<file path="config.mk">
export PLATFORM = ihp-sg13g2
export DESIGN_NAME = exec_issue_ctrl_flat
export DESIGN_NICKNAME = d
export VERILOG_FILES = /design/src/rtl/exec_issue_ctrl_pkg.sv /design/src/rtl/exec_issue_ctrl_if.sv /design/src/rtl/exec_issue_ctrl_scoreboard.sv /design/src/rtl/exec_issue_ctrl.sv /design/src/flat_wrapper.sv
export SDC_FILE = /design/constraint.sdc
export NUM_CORES = 1
export LEC_CHECK = 0
export BUFFER_PORTS_ARGS = -buffer_cell sg13g2_buf_1
export CORE_MARGIN = 20
export CORE_UTILIZATION = 47
export CTS_CLUSTER_SIZE = 8
export DETAILED_ROUTE_END_ITERATION = 10
export PLACE_DENSITY_LB_ADDON = 0.1
export SETUP_SLACK_MARGIN = 0.3
export SLEW_MARGIN = 20
export SYNTH_ARGS = -nofsm -noshare
export SYNTH_HDL_FRONTEND = slang
export SYNTH_HIERARCHICAL = 1
export SYNTH_SLANG_ARGS = --single-unit
</file>
<file path="constraint.sdc">
create_clock -name clk -period 5.99 [get_ports clk]
set_input_delay 0.599 -clock clk [delete_from_list [all_inputs] [get_ports clk]]
set_output_delay 0.599 -clock clk [all_outputs]
set_load 0.1 [all_outputs]
</file>
<file path="src/rtl/exec_issue_ctrl_pkg.sv">
// Shared definitions for the execute issue controller: FSM state encoding,
// one-hot instruction-type bit positions, register-index width, and the
// operand-usage decode helpers used by both the controller and its scoreboard.
package exec_issue_ctrl_pkg;

    localparam int REG_W    = 5;
    localparam int NUM_REGS = 32;
    localparam int TYPE_W   = 6;

    // Bit positions inside the one-hot {r,i,s,b,u,j} type field, r at MSB.
    localparam int TYPE_R = 5;
    localparam int TYPE_I = 4;
    localparam int TYPE_S = 3;
    localparam int TYPE_B = 2;
    localparam int TYPE_U = 1;
    localparam int TYPE_J = 0;

    typedef enum logic [1:0] {
        ST_IDLE  = 2'd0,
        ST_ISSUE = 2'd1,
        ST_WAIT  = 2'd2,
        ST_FLUSH = 2'd3
    } state_t;

    function automatic logic uses_rs1(input logic [TYPE_W-1:0] t);
        return t[TYPE_R] | t[TYPE_I] | t[TYPE_S] | t[TYPE_B];
    endfunction

    function automatic logic uses_rs2(input logic [TYPE_W-1:0] t);
        return t[TYPE_R] | t[TYPE_S] | t[TYPE_B];
    endfunction

    function automatic logic writes_rd(input logic [TYPE_W-1:0] t);
        return t[TYPE_R] | t[TYPE_I] | t[TYPE_U] | t[TYPE_J];
    endfunction

    // Branches and jumps are the only types whose taken outcome redirects fetch.
    function automatic logic is_ctrl_xfer(input logic [TYPE_W-1:0] t);
        return t[TYPE_B] | t[TYPE_J];
    endfunction

endpackage

</file>
<file path="src/rtl/exec_issue_ctrl_if.sv">
// Decode/execute/writeback handshake bundle for the issue controller.
// master = decode/execute/writeback side, slave = the controller.
interface exec_issue_ctrl_if;
    import exec_issue_ctrl_pkg::*;

    logic              in_valid;
    logic              in_ready;
    logic [TYPE_W-1:0] in_type;
    logic [REG_W-1:0]  in_rd;
    logic [REG_W-1:0]  in_rs1;
    logic [REG_W-1:0]  in_rs2;
    logic              ex_valid;
    logic [TYPE_W-1:0] ex_type;
    logic [REG_W-1:0]  ex_rd;
    logic              ex_done;
    logic              ex_taken;
    logic              wb_valid;
    logic [REG_W-1:0]  wb_rd;
    logic              flush;
    logic              err;

    modport master (
        output in_valid, in_type, in_rd, in_rs1, in_rs2,
        output ex_done, ex_taken, wb_valid, wb_rd,
        input  in_ready, ex_valid, ex_type, ex_rd, flush, err
    );

    modport slave (
        input  in_valid, in_type, in_rd, in_rs1, in_rs2,
        input  ex_done, ex_taken, wb_valid, wb_rd,
        output in_ready, ex_valid, ex_type, ex_rd, flush, err
    );

endinterface

</file>
<file path="src/rtl/exec_issue_ctrl_scoreboard.sv">
// Register busy scoreboard: one pending-write bit per architectural register.
// Writeback clears are bypassed into the hazard compare in the same cycle, and
// a set on issue wins over a same-cycle clear of the same index. Register 0 is
// never busy.
module exec_scoreboard
    import exec_issue_ctrl_pkg::*;
(
    input  logic              clk,
    input  logic              rst,
    input  logic [TYPE_W-1:0] chk_type,
    input  logic [REG_W-1:0]  chk_rs1,
    input  logic [REG_W-1:0]  chk_rs2,
    input  logic              set_en,
    input  logic [REG_W-1:0]  set_rd,
    input  logic              wb_valid,
    input  logic [REG_W-1:0]  wb_rd,
    input  logic              clr_en,
    input  logic [REG_W-1:0]  clr_rd,
    output logic              hazard
);

    logic [NUM_REGS-1:0] busy;
    logic [NUM_REGS-1:0] busy_byp;
    logic [NUM_REGS-1:0] busy_next;

    // Busy view with this cycle's writeback already retired.
    always_comb begin
        busy_byp = busy;
        if (wb_valid) busy_byp[wb_rd] = 1'b0;
    end

    assign hazard = (uses_rs1(chk_type) & busy_byp[chk_rs1]) |
                    (uses_rs2(chk_type) & busy_byp[chk_rs2]);

    // Apply clears first so that an issue-time set of the same index wins.
    always_comb begin
        busy_next = busy_byp;
        if (clr_en) busy_next[clr_rd] = 1'b0;
        if (set_en) busy_next[set_rd] = 1'b1;
        busy_next[0] = 1'b0;
    end

    // Busy vector register.
    always_ff @(posedge clk or posedge rst) begin
        if (rst) busy <= '0;
        else     busy <= busy_next;
    end

endmodule

</file>
<file path="src/rtl/exec_issue_ctrl.sv">
// Execute issue controller: accepts one decoded instruction at a time when its
// sources are free, pulses it to execute, waits for completion (with timeout),
// and emits a one-cycle flush for taken branches/jumps.
// Optional feature macro: EXEC_ISSUE_STALL_CNT_EN adds the stall_cnt output.
module exec_issue_ctrl
    import exec_issue_ctrl_pkg::*;
#(
    parameter int MAX_WAIT = 15
)(
    input  logic             clk,
    input  logic             rst,
    exec_issue_ctrl_if.slave bus
`ifdef EXEC_ISSUE_STALL_CNT_EN
    ,
    output logic [31:0]      stall_cnt
`endif
);

    // Timeout fires on the MAX_WAIT-th WAIT cycle that sees no completion.
    localparam logic [7:0] WAIT_LAST = 8'(MAX_WAIT - 1);

    state_t            state;
    state_t            state_next;
    logic [7:0]        wait_cnt;
    logic              hazard;
    logic              accept;
    logic              timeout;
    logic              rd_set;
    logic [TYPE_W-1:0] ex_type_q;
    logic [REG_W-1:0]  ex_rd_q;
    logic              err_q;

    assign accept  = bus.in_valid & bus.in_ready;
    assign timeout = (state == ST_WAIT) & ~bus.ex_done & (wait_cnt == WAIT_LAST);
    assign rd_set  = accept & writes_rd(bus.in_type) & (bus.in_rd != '0);

    exec_scoreboard u_sb (
        .clk      (clk),
        .rst      (rst),
        .chk_type (bus.in_type),
        .chk_rs1  (bus.in_rs1),
        .chk_rs2  (bus.in_rs2),
        .set_en   (rd_set),
        .set_rd   (bus.in_rd),
        .wb_valid (bus.wb_valid),
        .wb_rd    (bus.wb_rd),
        .clr_en   (timeout),
        .clr_rd   (ex_rd_q),
        .hazard   (hazard)
    );

    // State register.
    always_ff @(posedge clk or posedge rst) begin
        if (rst) state <= ST_IDLE;
        else     state <= state_next;
    end

    // Next-state logic; ex_done is only honoured while waiting.
    always_comb begin
        state_next = state;
        case (state)
            ST_IDLE:  if (accept) state_next = ST_ISSUE;
            ST_ISSUE: state_next = ST_WAIT;
            ST_WAIT: begin
                if (bus.ex_done)
                    state_next = (bus.ex_taken & is_ctrl_xfer(ex_type_q)) ? ST_FLUSH : ST_IDLE;
                else if (timeout)
                    state_next = ST_IDLE;
            end
            ST_FLUSH: state_next = ST_IDLE;
            default:  state_next = ST_IDLE;
        endcase
    end

    // Moore outputs: issue pulse in ISSUE, flush pulse in FLUSH, ready only in IDLE.
    always_comb begin
        bus.in_ready = 1'b0;
        bus.ex_valid = 1'b0;
        bus.flush    = 1'b0;
        case (state)
            ST_IDLE:  bus.in_ready = ~hazard;
            ST_ISSUE: bus.ex_valid = 1'b1;
            ST_FLUSH: bus.flush    = 1'b1;
            default:  ;
        endcase
    end

    // Capture the accepted instruction's type and destination.
    always_ff @(posedge clk or posedge rst) begin
        if (rst) begin
            ex_type_q <= '0;
            ex_rd_q   <= '0;
        end else if (accept) begin
            ex_type_q <= bus.in_type;
            ex_rd_q   <= bus.in_rd;
        end
    end

    // WAIT cycle counter, held at zero outside WAIT so every entry starts fresh.
    always_ff @(posedge clk or posedge rst) begin
        if (rst)                  wait_cnt <= '0;
        else if (state != ST_WAIT) wait_cnt <= '0;
        else                      wait_cnt <= wait_cnt + 8'd1;
    end

    // Sticky timeout flag, cleared only by reset.
    always_ff @(posedge clk or posedge rst) begin
        if (rst)          err_q <= 1'b0;
        else if (timeout) err_q <= 1'b1;
    end

    assign bus.ex_type = ex_type_q;
    assign bus.ex_rd   = ex_rd_q;
    assign bus.err     = err_q;

`ifdef EXEC_ISSUE_STALL_CNT_EN
    // Count cycles in which an offered instruction is held off.
    always_ff @(posedge clk or posedge rst) begin
        if (rst)                                stall_cnt <= '0;
        else if (bus.in_valid & ~bus.in_ready)  stall_cnt <= stall_cnt + 32'd1;
    end
`endif

endmodule

</file>
<file path="src/flat_wrapper.sv">
// flat-port wrapper written by rule: the top's interface ports become plain ports
module exec_issue_ctrl_flat import exec_issue_ctrl_pkg::*;
#(
    parameter int MAX_WAIT = 15
)
  (clk, rst, bus_in_valid, bus_in_type, bus_in_rd, bus_in_rs1, bus_in_rs2, bus_ex_done, bus_ex_taken, bus_wb_valid, bus_wb_rd, bus_in_ready, bus_ex_valid, bus_ex_type, bus_ex_rd, bus_flush, bus_err);
  exec_issue_ctrl_if bus_i ();
  input  logic clk;
  input  logic rst;
  input wire logic [$bits(bus_i.in_valid)-1:0] bus_in_valid;
  input wire logic [$bits(bus_i.in_type)-1:0] bus_in_type;
  input wire logic [$bits(bus_i.in_rd)-1:0] bus_in_rd;
  input wire logic [$bits(bus_i.in_rs1)-1:0] bus_in_rs1;
  input wire logic [$bits(bus_i.in_rs2)-1:0] bus_in_rs2;
  input wire logic [$bits(bus_i.ex_done)-1:0] bus_ex_done;
  input wire logic [$bits(bus_i.ex_taken)-1:0] bus_ex_taken;
  input wire logic [$bits(bus_i.wb_valid)-1:0] bus_wb_valid;
  input wire logic [$bits(bus_i.wb_rd)-1:0] bus_wb_rd;
  output wire logic [$bits(bus_i.in_ready)-1:0] bus_in_ready;
  output wire logic [$bits(bus_i.ex_valid)-1:0] bus_ex_valid;
  output wire logic [$bits(bus_i.ex_type)-1:0] bus_ex_type;
  output wire logic [$bits(bus_i.ex_rd)-1:0] bus_ex_rd;
  output wire logic [$bits(bus_i.flush)-1:0] bus_flush;
  output wire logic [$bits(bus_i.err)-1:0] bus_err;
  assign bus_i.in_valid = bus_in_valid;
  assign bus_i.in_type = bus_in_type;
  assign bus_i.in_rd = bus_in_rd;
  assign bus_i.in_rs1 = bus_in_rs1;
  assign bus_i.in_rs2 = bus_in_rs2;
  assign bus_i.ex_done = bus_ex_done;
  assign bus_i.ex_taken = bus_ex_taken;
  assign bus_i.wb_valid = bus_wb_valid;
  assign bus_i.wb_rd = bus_wb_rd;
  assign bus_in_ready = bus_i.in_ready;
  assign bus_ex_valid = bus_i.ex_valid;
  assign bus_ex_type = bus_i.ex_type;
  assign bus_ex_rd = bus_i.ex_rd;
  assign bus_flush = bus_i.flush;
  assign bus_err = bus_i.err;
  exec_issue_ctrl #(.MAX_WAIT(MAX_WAIT)) u_core (.clk(clk), .rst(rst), .bus(bus_i));
endmodule
</file>
Word level (Yosys, flattened, before mapping)
Cells that the tools add are included.
- mux-type cells: 22
- order comparisons: 8
- bitwise operators: 24
- equality and inequality tests: 7
- reduce and logical (&&, ||, !) cells: 6
- div/mod/pow operators: 0
- shift-type cells: 0
- multiply operators: 0
- add/subtract/negate cells: 1
- operators by type and width (operator ; number):
    $mux 32 ; 3
    $and 32x32->32 ; 2
    $not 32->32 ; 2
    $or 32x32->32 ; 1
    $lt 5x6->1 const B ; 5
    $demux 1 s5 ; 3
    $ge 5x1->1 const B ; 3
    $bmux 1 s5 ; 2
    $or 1x1->1 ; 9
    $add 8x1->8 const B ; 1
    $and 1x1->1 ; 8
    $eq 8x4->1 const B ; 1
    $mux 1 ; 8
    $mux 2 ; 4
    $mux 8 ; 1
    $pmux 2 s4 ; 1
    $reduce_bool 5->1 ; 1
    $eq 2x2->1 const B ; 2
    $logic_and 1x1->1 ; 3
    $ne 3x2->1 const B ; 1
    $eq 2x1->1 const B ; 1
    $logic_not 2->1 ; 1
    $ne 2x1->1 const B ; 1
    $ne 2x2->1 const B ; 1
    2 further kinds ; 3
- latch bits: 0
- memory bits (read-only): 0
- output and inout port bits: 15
- memories: 0
- register bits after elaboration: 53
- RAM bits: 0
- logic and storage cells: 74

Depth between registers and ports, before layout
Gate-level depths: netlist of the first run.
- depth after elaboration: 17
- gate-level depth with buffers: 16
- gate-level depth less buffers: 14

Hierarchy
The synthesis of the first run kept the hierarchy.
- modules (own cells, without submodules) (module ; area an instance (µm²) ; times used ; cells each):
    exec_scoreboard ; 4441.5 ; 1 ; 324
    exec_issue_ctrl ; 1792.6 ; 1 ; 84

Worst setup path after synthesis of the first run
No wires, ideal clock.
- kind: input -> register
- start point: input bus_wb_rd[0]
- end point: register u_core.u_sb.busy[16]
- stages on the path: 16
- buffers on the path: 2
- slack: 2834 ps
- arrival: 3030 ps
- path through: nand3b_1 buf_4 o21ai_1 inv_1 mux4_1 a221oi_1 a221oi_1 a21o_1 nor3_2 nand2_2 buf_8 nor3_1 nor2b_1 nor2b_1 nand2_1 o21ai_1
- word-level cells in the longest chain between the ends: 17
- elaborated cells between the ends (all ways): 24
- classes of those cells: 2 x order compare; 10 x mux; 11 x bitwise; 1 x reduce/logical
- ends and longest elaborated chain (item ; RTL line ; RTL):
    start, declared ; flat_wrapper.sv:18 ; input wire logic [$bits(bus_i.wb_rd)-1:0] bus_wb_rd;
    $lt 5x6->1 (not written as such) or $ge 5x1->1 (tied branches) ; exec_issue_ctrl_scoreboard.sv:29 ; if (wb_valid) busy_byp[wb_rd] = 1'b0;
    $logic_and 1x1->1 (not written as such) ; exec_issue_ctrl_scoreboard.sv:29 ;
    $mux 1 (not written as such) ; exec_issue_ctrl_scoreboard.sv:29 ;
    $demux 1 s5 * ; exec_issue_ctrl_scoreboard.sv:29 ;
    $not 32->32 (no line) * ; - ;
    $and 32x32->32 (no line) * ; - ;
    $mux 32 * ; exec_issue_ctrl_scoreboard.sv:29 ;
    $bmux 1 s5, on equally long branches ; exec_issue_ctrl_scoreboard.sv:32, exec_issue_ctrl_scoreboard.sv:33 ;
    [... 3 more ...] ; - ;
    named net u_core.hazard ; exec_issue_ctrl.sv:25 ; logic hazard;
    $not 1->1 * ; exec_issue_ctrl.sv:81 ; ST_IDLE: bus.in_ready = ~hazard;
    $mux 1 * ; exec_issue_ctrl.sv:80 ; case (state)
    named net bus_in_ready ; flat_wrapper.sv:19 ; output wire logic [$bits(bus_i.in_ready)-1:0] bus_in_ready;
    $and 1x1->1 * ; exec_issue_ctrl.sv:33 ; assign accept = bus.in_valid & bus.in_ready;
    $and 1x1->1 * (2 in a row) ; exec_issue_ctrl.sv:35 ; assign rd_set = accept & writes_rd(bus.in_type) & (bus.in_rd != '0);
    named net u_core.rd_set ; exec_issue_ctrl.sv:28 ; logic rd_set;
    $mux 32 * ; exec_issue_ctrl_scoreboard.sv:39 ; if (set_en) busy_next[set_rd] = 1'b1;
    named net u_core.u_sb.busy_next[16] ; exec_issue_ctrl_scoreboard.sv:24 ; logic [NUM_REGS-1:0] busy_next;
    end signal, assigned ; exec_issue_ctrl_scoreboard.sv:46 ; else busy <= busy_next;
    end, declared ; exec_issue_ctrl_scoreboard.sv:22 ; logic [NUM_REGS-1:0] busy;
Mark *: on every way through the listed nets, which the timed path passes. The rest lies on a longest branch. The select of a mux whose other input is x is not followed.
A chain may end at the register's enable or synchronous reset.

Worst setup path in the final report of the first run
- start point: input bus_wb_rd[1]
- end point: output bus_in_ready
- word-level cells in the longest chain between the ends: 13
- elaborated cells between the ends (all ways): 17
- classes of those cells: 2 x order compare; 8 x mux; 6 x bitwise; 1 x reduce/logical
- ends and longest elaborated chain (item ; RTL line ; RTL):
    $lt 5x6->1 (not written as such) or $ge 5x1->1 (tied branches) ; exec_issue_ctrl_scoreboard.sv:29 ;
    $logic_and 1x1->1 (not written as such) ; exec_issue_ctrl_scoreboard.sv:29 ;
    $mux 1 (not written as such) ; exec_issue_ctrl_scoreboard.sv:29 ;
    $demux 1 s5 * ; exec_issue_ctrl_scoreboard.sv:29 ;
    $not 32->32 (no line) * ; - ;
    $and 32x32->32 (no line) * ; - ;
    $mux 32 * ; exec_issue_ctrl_scoreboard.sv:29 ;
    $bmux 1 s5, on equally long branches ; exec_issue_ctrl_scoreboard.sv:32, exec_issue_ctrl_scoreboard.sv:33 ;
    $mux 1, on equally long branches ; exec_issue_ctrl_scoreboard.sv:32, exec_issue_ctrl_scoreboard.sv:33 ;
    $and 1x1->1, on equally long branches ; exec_issue_ctrl_scoreboard.sv:32, exec_issue_ctrl_scoreboard.sv:33 ;
    $or 1x1->1 * ; exec_issue_ctrl_scoreboard.sv:32 ; assign hazard = (uses_rs1(chk_type) & busy_byp[chk_rs1]) |
    named net u_core.hazard ; exec_issue_ctrl.sv:25 ;
    $not 1->1 * ; exec_issue_ctrl.sv:81 ;
    $mux 1 * ; exec_issue_ctrl.sv:80 ;
    end, declared ; flat_wrapper.sv:19 ;
Marked as above.

==> summary.txt, run 1 <==
STA
  – RSZ-0062 raised after global routing: false
  – Final setup violating endpoints: 0
  – Max-fanout violation count: 0
  – Hold Fails Final Rpt: 0
  – TNS Setup: 0 ns
  – Final worst-path cycle share: 53.4%
  – Shortest period the worst path allows: 3.20 ns
  – Worst rel slew slack: 81.8%
  – Clk_skew: 0.00702 ns
  – Setup ws final: 2.79 ns
  – WHS: 0.317 ns
  – Pins Over Slew Limit: 0
  – Fmax: 313 MHz
  – Slew of the pin with the lowest slew margin: 0.457 ns

Logic synthesis
  – Sequential area share after synthesis: 41.6%
  – Syn_area_per_cell: 15.3 µm²
  – Mapped Area: 6230 µm²
  – Mapped Cells: 408
  – Synthesis-stage register bit count: 53
  – Yosys warning count: 5
  – Predominant post-synthesis flop cell: dfrbpq_1
  – Synth cell types: 33
  – Syn nets: 440

Floorplan
  – Initial Utilization: 49.6%
  – DIE AREA: 24100 µm²
  – Tap Cells: 0
  – Num ports: 47
  – Core box area: 12600 µm²
  – # rows: 29
  – Die width: 155 µm
  – Die H: 155 µm

Power
  – Peak supply drop: 2.14 mV
  – Total leakage power: 385 nW
  – Total power draw: 1.19 mW
  – P per Cell Area: 177 nW/µm²

Layout
  – Area Overhead vs Synth: 7.63%
  – Share of layout cells above drive strength 1: 3.18%
  – Fin util: 53.4%
  – Ant. Diodes: 0
  – Fin nets: 502

Clock tree
  – Num CTS Buffers: 9
  – Clock sink total: 53
  – H-tree depth: 3
  – Clock Latency Late Sink: 0.23 ns
  – Clk root buf: buf_4
  – Post-CTS setup repair buffer count: 0
  – CTS tree: done
  – CTS hold repair buffers: 0
  – Clock slew at reported path FFs: 0.05 ns
  – Longest Clk Path Bufs: 2
  – # resized after CTS: 0

Worst setup path
  – CP Max Fanout: 8
  – Critical path capture point type: output pin
  – CP startpoint kind: primary input
  – Worst path arrival time: 2.60 ns
  – Crit path largest cell delay: 0.39 ns
  – Worst path cell trace: buf_1 > nand3b_1 > nor3_1 > nor2b_1 > mux4_1 > a221oi_1 > a221oi_1 > a21o_1 > nor3_2 > buf_1
  – Critical path's slowest cell: nand3b_1
  – Crit path kind: in2out
  – Buffer and inverter count on the worst path: 2
  – Crit path max-delay family: simple AND/OR/NAND/NOR gates
  – CP Data Required Time: 5.39 ns

Placement
  – Pre-CTS WS: 2.70 ns
  – Detailed placement HPWL: 11700 µm
  – IO Port Bufs: 46
  – Final Wtd Congestion: 0.522

Route
  – Metal2 WL: 6930 µm
  – DRT antenna net count: 0
  – Drt first pass iters: 4
  – # DRC: 0
  – Drt first-iter violations: 180
  – Vias: 3256
  – Vias/cell: 6.91
  – Routed length on Metal3: 6820 µm
  – Post-Route WL: 14300 µm
  – WL Metal4: 558 µm
  – WL/cell: 30.4 µm

Global routing
  – Vias in the first global route: 3350
  – Gr ovfl total: 0
  – Number of antenna violations at the first check in global routing: 0
  – Pin count of the biggest net entering global routing: 9
  – Global-route wire length before repair: 22400 µm
  – Total GRT Usage: 8.29%

Status
  – Outcome: complete, no violations

Worst hold path
  – Worst min path class: reg2reg

Flow run
  – Maxcap violations: 0
[cell usage in the layout (no fill, tap or decap)]
cell / synthesis / layout
nor3_1: 15 / 15
or4_1: 1 / 1
o21ai_1: 63 / 63
nand2b_1: 17 / 17
a221oi_1: 6 / 6
nand3_1: 13 / 13
a22oi_1: 5 / 5
xnor2_1: 6 / 6
nor2b_1: 19 / 19
or3_1: 4 / 4
nand4_1: 16 / 16
mux2_2: 3 / 3
nor3_2: 1 / 1
nor4_1: 8 / 8
inv_1: 31 / 34
and2_1: 8 / 8
and3_1: 7 / 7
nand2_2: 1 / 1
nand3b_1: 13 / 13
dfrbpq_1: 53 / 53
nand2_1: 31 / 31
nor2_1: 37 / 37
a21oi_1: 5 / 5
mux2_1: 9 / 9
or2_1: 6 / 6
xor2_1: 1 / 1
buf_4: 3 / 9
mux4_1: 10 / 10
buf_1: 10 / 67
a21o_1: 2 / 2
nor2b_2: 1 / 1
[flip-flops by register name (all words and copies together), names as in the netlist]
name / flops
u_core/bus.ex_type: 6
u_core/bus.ex_rd: 5
u_core/bus.err: 1
u_core/state: 2
u_core/wait_cnt: 8
u_core/u_sb/busy: 31
[cell usage after synthesis, types with 7 or more instances]
cell,n,area share [%]
and2_1,8,1.2
mux4_1,10,6.1
nor3_1,15,2.2
mux2_1,9,2.6
buf_1,10,1.2
nand2_1,31,3.6
nand3b_1,13,2.6
nor4_1,8,1.4
o21ai_1,63,9.2
nand4_1,16,2.8
nor2b_1,19,2.8
inv_1,31,2.7
nor2_1,37,4.3
dfrbpq_1,53,42
and3_1,7,1.4
nand2b_1,17,2.5
nand3_1,13,1.9
[area by class of cell]
cell class	count	area, µm²
Timing Repair Buffer	67	486
Sequential cell	53	2600
Clock inverter	3	16.3
Clock buffer	9	131
Multi-Input combinational cell	308	3310
Fill cell	743	5870
Inverter	31	169
[kinds of logic (layout without fill, tap and decap cells)]
group	Yosys count	after routing	share of synthesized area (%)
AND/OR/NAND/NOR	198	198	29.2
flip-flops	53	53	41.6
multiplexers	22	22	9.69
XOR/XNOR	7	7	1.63
AO/OA/AOI/OAI	81	81	12.6
buffers and inverters	47	110	5.24
[layer usage]
metal / global-route usage [%] / part of all wire (%)
Metal3: 14.0 / 48
Metal5: 0.0444 / 0.17
Metal2: 19.7 / 48
Metal4: 0.0768 / 3.9
[stage by stage]
| stage | area [µm²] | std cells |
|---|---|---|
| global route | 6710 | 471 |
| global placement | 6560 | 459 |
| detailed placement | 6560 | 459 |
| CTS | 6710 | 471 |
| finish | 6710 | 471 |
| floorplan | 6230 | 408 |
[path summary, 6_finish.rpt]
check                                          start                   end  slack, ns  depth (start not counted)
worst max-delay path                    bus_wb_rd[1]          bus_in_ready       2.79                         10
worst min-delay path                  u_core/bus.err        u_core/bus.err       0.32                          1
worst max register to register  u_core/u_sb/busy[10]  u_core/u_sb/busy[28]       3.84                         12
worst min register to register        u_core/bus.err        u_core/bus.err       0.32                          1
max in group asynchronous                        rst  u_core/u_sb/busy[13]       4.71                          4
min in group asynchronous                        rst    u_core/wait_cnt[0]       0.69                          2
[power breakdown]
part | internal [mW] | switching (mW) | total (mW)
registers | 0.609 | 0.0402 | 0.650
logic | 0.119 | 0.285 | 0.404
clock network | 0.0570 | 0.0759 | 0.133
Note: power is estimated with default switching activity, not from simulation.
==> run 2, diff against run 1 <==
==> constraint.sdc (replaced) <==
create_clock -name clk -period 3.1 [get_ports clk]
set_input_delay 0.31 -clock clk [delete_from_list [all_inputs] [get_ports clk]]
set_output_delay 0.31 -clock clk [all_outputs]
set_load 0.1 [all_outputs]
==> summary.txt, run 2 (synthesized netlist as in run 1, its figures left out) <==
Status
  – Outcome: complete, no violations (unchanged)

Power
  – Total leakage power: 384 nW (was 385 nW)
  – Peak supply drop: 4.39 mV (was 2.14 mV)
  – P per Cell Area: 340 nW/µm² (was 177 nW/µm²)
  – Total power draw: 2.30 mW (was 1.19 mW)

STA
  – RSZ-0062 raised after global routing: false (unchanged)
  – Hold Fails Final Rpt: 0 (unchanged)
  – Fmax: 385 MHz
  – TNS Setup: 0 ns (unchanged)
  – Clk_skew: 0.00938 ns (was 0.00702 ns)
  – Shortest period the worst path allows: 2.59 ns
  – Max-fanout violation count: 0 (unchanged)
  – Slew of the pin with the lowest slew margin: 0.487 ns (was 0.457 ns)
  – Pins Over Slew Limit: 0 (unchanged)
  – Final worst-path cycle share: 83.7%
  – Worst rel slew slack: 80.6% (was 81.8%)
  – Final setup violating endpoints: 0 (unchanged)

Layout
  – Fillcell total: 738 (was 743)
  – Area Overhead vs Synth: 8.56% (was 7.63%)
  – Max FFs per register: 31 (unchanged)
  – Post-Layout Cell Count: 476 (was 471)
  – Share of layout cells above drive strength 1: 3.99% (was 3.18%)
  – Final Instance Area: 6770 µm² (was 6710 µm²)
  – Fin nets: 507 (was 502)
  – Ant. Diodes: 0 (unchanged)
  – FF+latch area: 2600 µm² (unchanged)
  – Area of the multi-input gates: 3330 µm² (was 3310 µm²)
  – Most flops, register: u_core/u_sb/busy (unchanged)
  – Most frequent cells in the layout: buf_1, o21ai_1, dfrbpq_1 (unchanged)
  – Most common cell after layout, fill and taps aside: buf_1 (unchanged)

Worst setup path
  – Worst path cell trace: buf_1 > nand3b_1 > o21ai_1 > mux4_1 > inv_1 > a221oi_1 > a221oi_1 > a21o_1 > nor3_2 > buf_1 (was buf_1 > nand3b_1 > nor3_1 > nor2b_1 > mux4_1 > a221oi_1 > a221oi_1 > a21o_1 > nor3_2 > buf_1)
  – CP Data Required Time: 2.79 ns (was 5.39 ns)
  – Critical path's slowest cell: buf_1 (was nand3b_1)
  – Worst path arrival time: 2.28 ns (was 2.60 ns)
  – Crit path max-delay family: compound AO/OA/AOI/OAI gates (was simple AND/OR/NAND/NOR gates)
  – Crit path kind: in2out (unchanged)
  – Critical path capture point type: output pin (unchanged)
  – CP startpoint kind: primary input (unchanged)
  – Crit path largest cell delay: 0.38 ns (was 0.39 ns)
  – Buffer and inverter count on the worst path: 3 (was 2)
  – R2r setup slk: 1.13 ns (was 3.84 ns)
  – CP Max Fanout: 8 (unchanged)

Clock tree
  – H-tree depth: 3 (unchanged)
  – Clock slew at reported path FFs: 0.05 ns (about the same)
  – Num CTS Buffers: 9 (unchanged)
  – CTS tree: done (unchanged)
  – Longest Clk Path Bufs: 2 (unchanged)
  – Clock sink total: 53 (unchanged)
  – # resized after CTS: 0 (unchanged)
  – Clk root buf: buf_4 (unchanged)
  – Clock Latency Late Sink: 0.24 ns (was 0.23 ns)

Worst hold path
  – Worst min path class: in2reg (was reg2reg)

Global routing
  – Global-route wire length before repair: 22400 µm (about the same)
  – Pin count of the biggest net entering global routing: 9 (unchanged)
  – Vias in the first global route: 3313 (was 3350)
  – Number of antenna violations at the first check in global routing: 0 (unchanged)
  – Total GRT Usage: 8.31% (was 8.29%)
  – Gr ovfl total: 0 (unchanged)

Route
  – Drt first-iter violations: 177 (was 180)
  – Post-Route WL: 14500 µm (was 14300 µm)
  – WL/cell: 30.4 µm (about the same)
  – Vias: 3264 (was 3256)
  – # DRC: 0 (unchanged)
  – Drt first pass iters: 4 (unchanged)
  – Vias/cell: 6.86 (was 6.91)
  – DRT antenna net count: 0 (unchanged)

Placement
  – Final Wtd Congestion: 0.545 (was 0.522)
  – IO Port Bufs: 46 (unchanged)
  – Detailed placement HPWL: 11800 µm (was 11700 µm)
  – DP Cell Count: 459 (unchanged)
  – Placed Area: 6580 µm² (was 6560 µm²)

Flow run
  – Maxcap violations: 0 (unchanged)

Floorplan
  – Die width: 155 µm (unchanged)
  – Tap Cells: 0 (unchanged)
  – DIE AREA: 24100 µm² (unchanged)
  – # rows: 29 (unchanged)
  – Initial Utilization: 49.6% (unchanged)
  – Num ports: 47 (unchanged)
  – Die H: 155 µm (unchanged)
  – Core box area: 12600 µm² (unchanged)
## run 2: changes by cell type in the layout (fill, tap and decap cells not counted)
cell / before / now
nor3_2: 1 / 2
buf_1: 67 / 71
buf_4: 9 / 10
nor2b_2: 1 / 3
nor2b_1: 19 / 17
nor3_1: 15 / 14
## run 2: per-layer routing
layer   wire, µm  GRT usage (%)  vias to the layer above
Metal3      7140           14.5                       90
Metal5         1              0                        -
Metal2      6770           19.1                     1544
Metal4       555          0.134                        2
Metal1         -              -                     1628
## run 2: cell type report
type,count,area share (%)
timing repair buffer,72,7.83
clock buffer,9,1.93
inverter,31,2.49
multi-input combinational,308,49.1
clock inverter,3,0.241
sequential,53,38.4
## run 2: report_power, final
part	total (mW)	internal [mW]	switching (mW)
clock network	0.264	0.110	0.153
logic	0.788	0.234	0.554
registers	1.25	1.18	0.0755
## run 2: what timing repair did
action,4_1_cts,5_1_grt
setup buffers,0,5
hold buffers,0,0
endpoints found under the setup margin,0,5
## run 2: worst register-to-register path, stage by stage, from the launching register on
cell and delay [ns]:
dfrbpq_1 0.18, o21ai_1 0.10, inv_1 0.07, mux4_1 0.19
a221oi_1 0.16, a221oi_1 0.11, a21o_1 0.15, nor3_2 0.12
nand2_2 0.07, nor3_2 0.14, nor2b_2 0.17, nor2b_2 0.21
nand2_1 0.08, o21ai_1 0.06
## run 2: through the flow
| step | setup slack (ns) | util, % | hold slack, ns |
|---|---|---|---|
| 2_1_floorplan | 0.341 | - | 0.290 |
| 3_3_place_gp | 0.299 | 52.3 | 0.295 |
| 3_5_place_dp | 0.268 | 52.3 | 0.296 |
| 4_1_cts | 0.443 | 53.5 | 0.236 |
| 5_1_grt | 0.320 | 53.8 | 0.225 |
| 6_report | 0.505 | 53.8 | 0.248 |
## run 2: path summary, 6_finish.rpt
check / from / end / depth (start not counted)
hold / removal: bus_ex_taken / u_core/state[0] / 3
setup reg to reg: u_core/u_sb/busy[15] / u_core/u_sb/busy[12] / 13
hold reg to reg: u_core/bus.err / u_core/bus.err / 1
min in group asynchronous: rst / u_core/bus.ex_rd[4] / 2
setup / recovery: bus_wb_rd[1] / bus_in_ready / 10
max in group asynchronous: rst / u_core/bus.ex_type[5] / 4
==> run 3, diff against run 2 <==
==> constraint.sdc (replaced) <==
create_clock -name clk -period 2.6 [get_ports clk]
set_input_delay 0.26 -clock clk [delete_from_list [all_inputs] [get_ports clk]]
set_output_delay 0.26 -clock clk [all_outputs]
set_load 0.1 [all_outputs]
==> summary.txt, run 3 (synthesized netlist as in run 1, its figures left out) <==
Floorplan
  – Die H: 155 µm (unchanged)
  – Tap Cells: 0 (unchanged)
  – DIE AREA: 24100 µm² (unchanged)
  – Core box area: 12600 µm² (unchanged)
  – Num ports: 47 (unchanged)
  – Initial Utilization: 49.6% (unchanged)
  – # rows: 29 (unchanged)
  – Die width: 155 µm (unchanged)

Global routing
  – Vias in the first global route: 3362 (was 3313)
  – Pin count of the biggest net entering global routing: 9 (unchanged)
  – Number of antenna violations at the first check in global routing: 0 (unchanged)
  – Global-route wire length before repair: 22900 µm (was 22400 µm)
  – Total GRT Usage: 8.54% (was 8.31%)
  – Gr ovfl total: 0 (unchanged)

Layout
  – Most common cell after layout, fill and taps aside: buf_1 (unchanged)
  – Most flops, register: u_core/u_sb/busy (unchanged)
  – Share of layout cells above drive strength 1: 7.39% (was 3.99%)
  – Most frequent cells in the layout: buf_1, o21ai_1, dfrbpq_1 (unchanged)
  – Ant. Diodes: 0 (unchanged)
  – Area Overhead vs Synth: 12.6% (was 8.56%)
  – Fin nets: 532 (was 507)
  – Max FFs per register: 31 (unchanged)

Clock tree
  – CTS hold repair buffers: 0 (unchanged)
  – Clk root buf: buf_4 (unchanged)
  – Clock sink total: 53 (unchanged)
  – Clock Latency Late Sink: 0.23 ns (was 0.24 ns)
  – CTS tree: done (unchanged)
  – Longest Clk Path Bufs: 2 (unchanged)
  – H-tree depth: 3 (unchanged)
  – Num CTS Buffers: 9 (unchanged)
  – Clock slew at reported path FFs: 0.05 ns (about the same)

Route
  – Drt first pass iters: 5 (was 4)
  – WL/cell: 30.5 µm (was 30.4 µm)
  – Post-Route WL: 15300 µm (was 14500 µm)
  – Drt first-iter violations: 200 (was 177)
  – Vias/cell: 6.75 (was 6.86)
  – Routed length on Metal3: 7220 µm (was 7140 µm)
  – WL Metal4: 554 µm (was 555 µm)
  – DRT antenna net count: 0 (unchanged)
  – # DRC: 0 (unchanged)
  – Vias: 3380 (was 3264)
  – Metal2 WL: 7470 µm (was 6770 µm)

STA
  – Worst rel slew slack: 81.6% (was 80.6%)
  – Fmax: 446 MHz
  – Final worst-path cycle share: 86.2%
  – Shortest period the worst path allows: 2.24 ns
  – Slew of the pin with the lowest slew margin: 0.461 ns (was 0.487 ns)
  – Setup ws final: 0.359 ns (was 0.505 ns)
  – Final setup violating endpoints: 0 (unchanged)
  – Clk_skew: 0.00610 ns (was 0.00938 ns)
  – RSZ-0062 raised after global routing: false (unchanged)
  – Hold Fails Final Rpt: 0 (unchanged)
  – Pins Over Slew Limit: 0 (unchanged)
  – Max-fanout violation count: 0 (unchanged)

Placement
  – Pre-CTS WS: 0.0477 ns (was 0.268 ns)
  – IO Port Bufs: 46 (unchanged)
  – Detailed placement HPWL: 12300 µm (was 11800 µm)
  – Final Wtd Congestion: 0.527 (was 0.545)

Power
  – Power Internal: 1.84 mW (was 1.52 mW)
  – Total leakage power: 371 nW (was 384 nW)
  – P_sw: 0.951 mW (was 0.783 mW)
  – Sw frac: 34.1% (was 34.0%)
  – Peak supply drop: 3.17 mV (was 4.39 mV)
  – Combinational share of power: 35.3% (was 34.2%)
  – Clk pwr share: 11.0% (was 11.4%)
  – Total power draw: 2.79 mW (was 2.30 mW)
  – P per Cell Area: 398 nW/µm² (was 340 nW/µm²)
  – Sequential power share: 53.7% (was 54.3%)

Flow run
  – Maxcap violations: 0 (unchanged)

Worst setup path
  – CP Max Fanout: 8 (unchanged)
  – Worst path arrival time: 2.35 ns (was 2.28 ns)
  – CP startpoint kind: primary input (unchanged)
  – CP Data Required Time: 2.71 ns (was 2.79 ns)
  – Crit path kind: in2reg (was in2out)
  – Critical path capture point type: flop (was output pin)

Status
  – Outcome: complete, no violations (unchanged)

Worst hold path
  – Worst min path class: in2reg (unchanged)
[run 3: changes by cell type in the layout (fill, tap and decap cells not counted), sizes merged]
cell,previous run,this run
buf,81,106
[run 3: path summary, 6_finish.rpt]
| check | start | slack [ns] | to | cells after the start |
|---|---|---|---|---|
| max | bus_wb_rd[4] | 0.36 | u_core/u_sb/busy[16] | 15 |
| min | bus_ex_taken | 0.21 | u_core/state[0] | 3 |
| max reg2reg | u_core/u_sb/busy[3] | 0.66 | u_core/bus.ex_type[4] | 12 |
| min reg2reg | u_core/bus.err | 0.31 | u_core/bus.err | 1 |
| max in group asynchronous | rst | 1.62 | u_core/bus.err | 4 |
| min in group asynchronous | rst | 0.41 | u_core/bus.ex_rd[2] | 2 |
[run 3: final cells by class]
type,instances,area (µm²)
clock buffers,9,131
clock inverters,3,16.3
fillers,736,5560
inverters,31,169
multi-input cells,308,3340
flip-flops and latches,53,2600
repair buffers,97,766
[run 3: critical path: stages]
cell and delay, ns:
buf_1 0.11, nand2b_1 0.17, nor4_1 0.22, nor2b_1 0.12
mux4_1 0.20, a221oi_1 0.17, a221oi_1 0.11, a21o_1 0.15
nor3_2 0.13, nand2_2 0.08, nor3_2 0.11, nor2b_2 0.16
nor2b_2 0.19, nand2_1 0.09, o21ai_1 0.06
[run 3: what timing repair did]
action	4_1_cts	5_1_grt
resized for setup	0	11
setup buffers	1	17
pin swaps	0	15
setup endpoints to repair	5	39
[run 3: per-layer routing]
metal   vias up  global-route usage [%]  part of all wire, %
Metal1     1679                       -                    -
Metal2     1602                    20.1                   49
Metal3       97                    14.6                   47
Metal4        2                  0.0768                  3.6
Metal5        -                       0                0.079
[run 3: power groups by stage]
| stage | sequential, mW | combinational [mW] | clock (mW) |
|---|---|---|---|
| 4_1_cts | 1.50 | 0.960 | 0.311 |
| 6_report | 1.50 | 0.987 | 0.306 |
| 3_3_place_gp | 1.51 | 0.954 | 0 |
| 3_5_place_dp | 1.52 | 0.957 | 0 |
| 5_1_grt | 1.52 | 1.05 | 0.338 |
| 2_1_floorplan | 1.78 | 0.457 | 0 |
[run 3: stage by stage]
| step | cells | util (%) | hold WS [ns] | cell area (µm²) | setup TNS [ns] |
|---|---|---|---|---|---|
| floorplan | 408 | - | 0.290 | 6260 | -0.408 |
| global placement | 471 | 53.2 | 0.295 | 6680 | 0 |
| detailed placement | 471 | 53.2 | 0.297 | 6680 | 0 |
| CTS | 484 | 54.4 | 0.202 | 6840 | 0 |
| global route | 501 | 55.8 | 0.210 | 7020 | 0 |
| finish | 501 | 55.8 | 0.211 | 7020 | 0 |
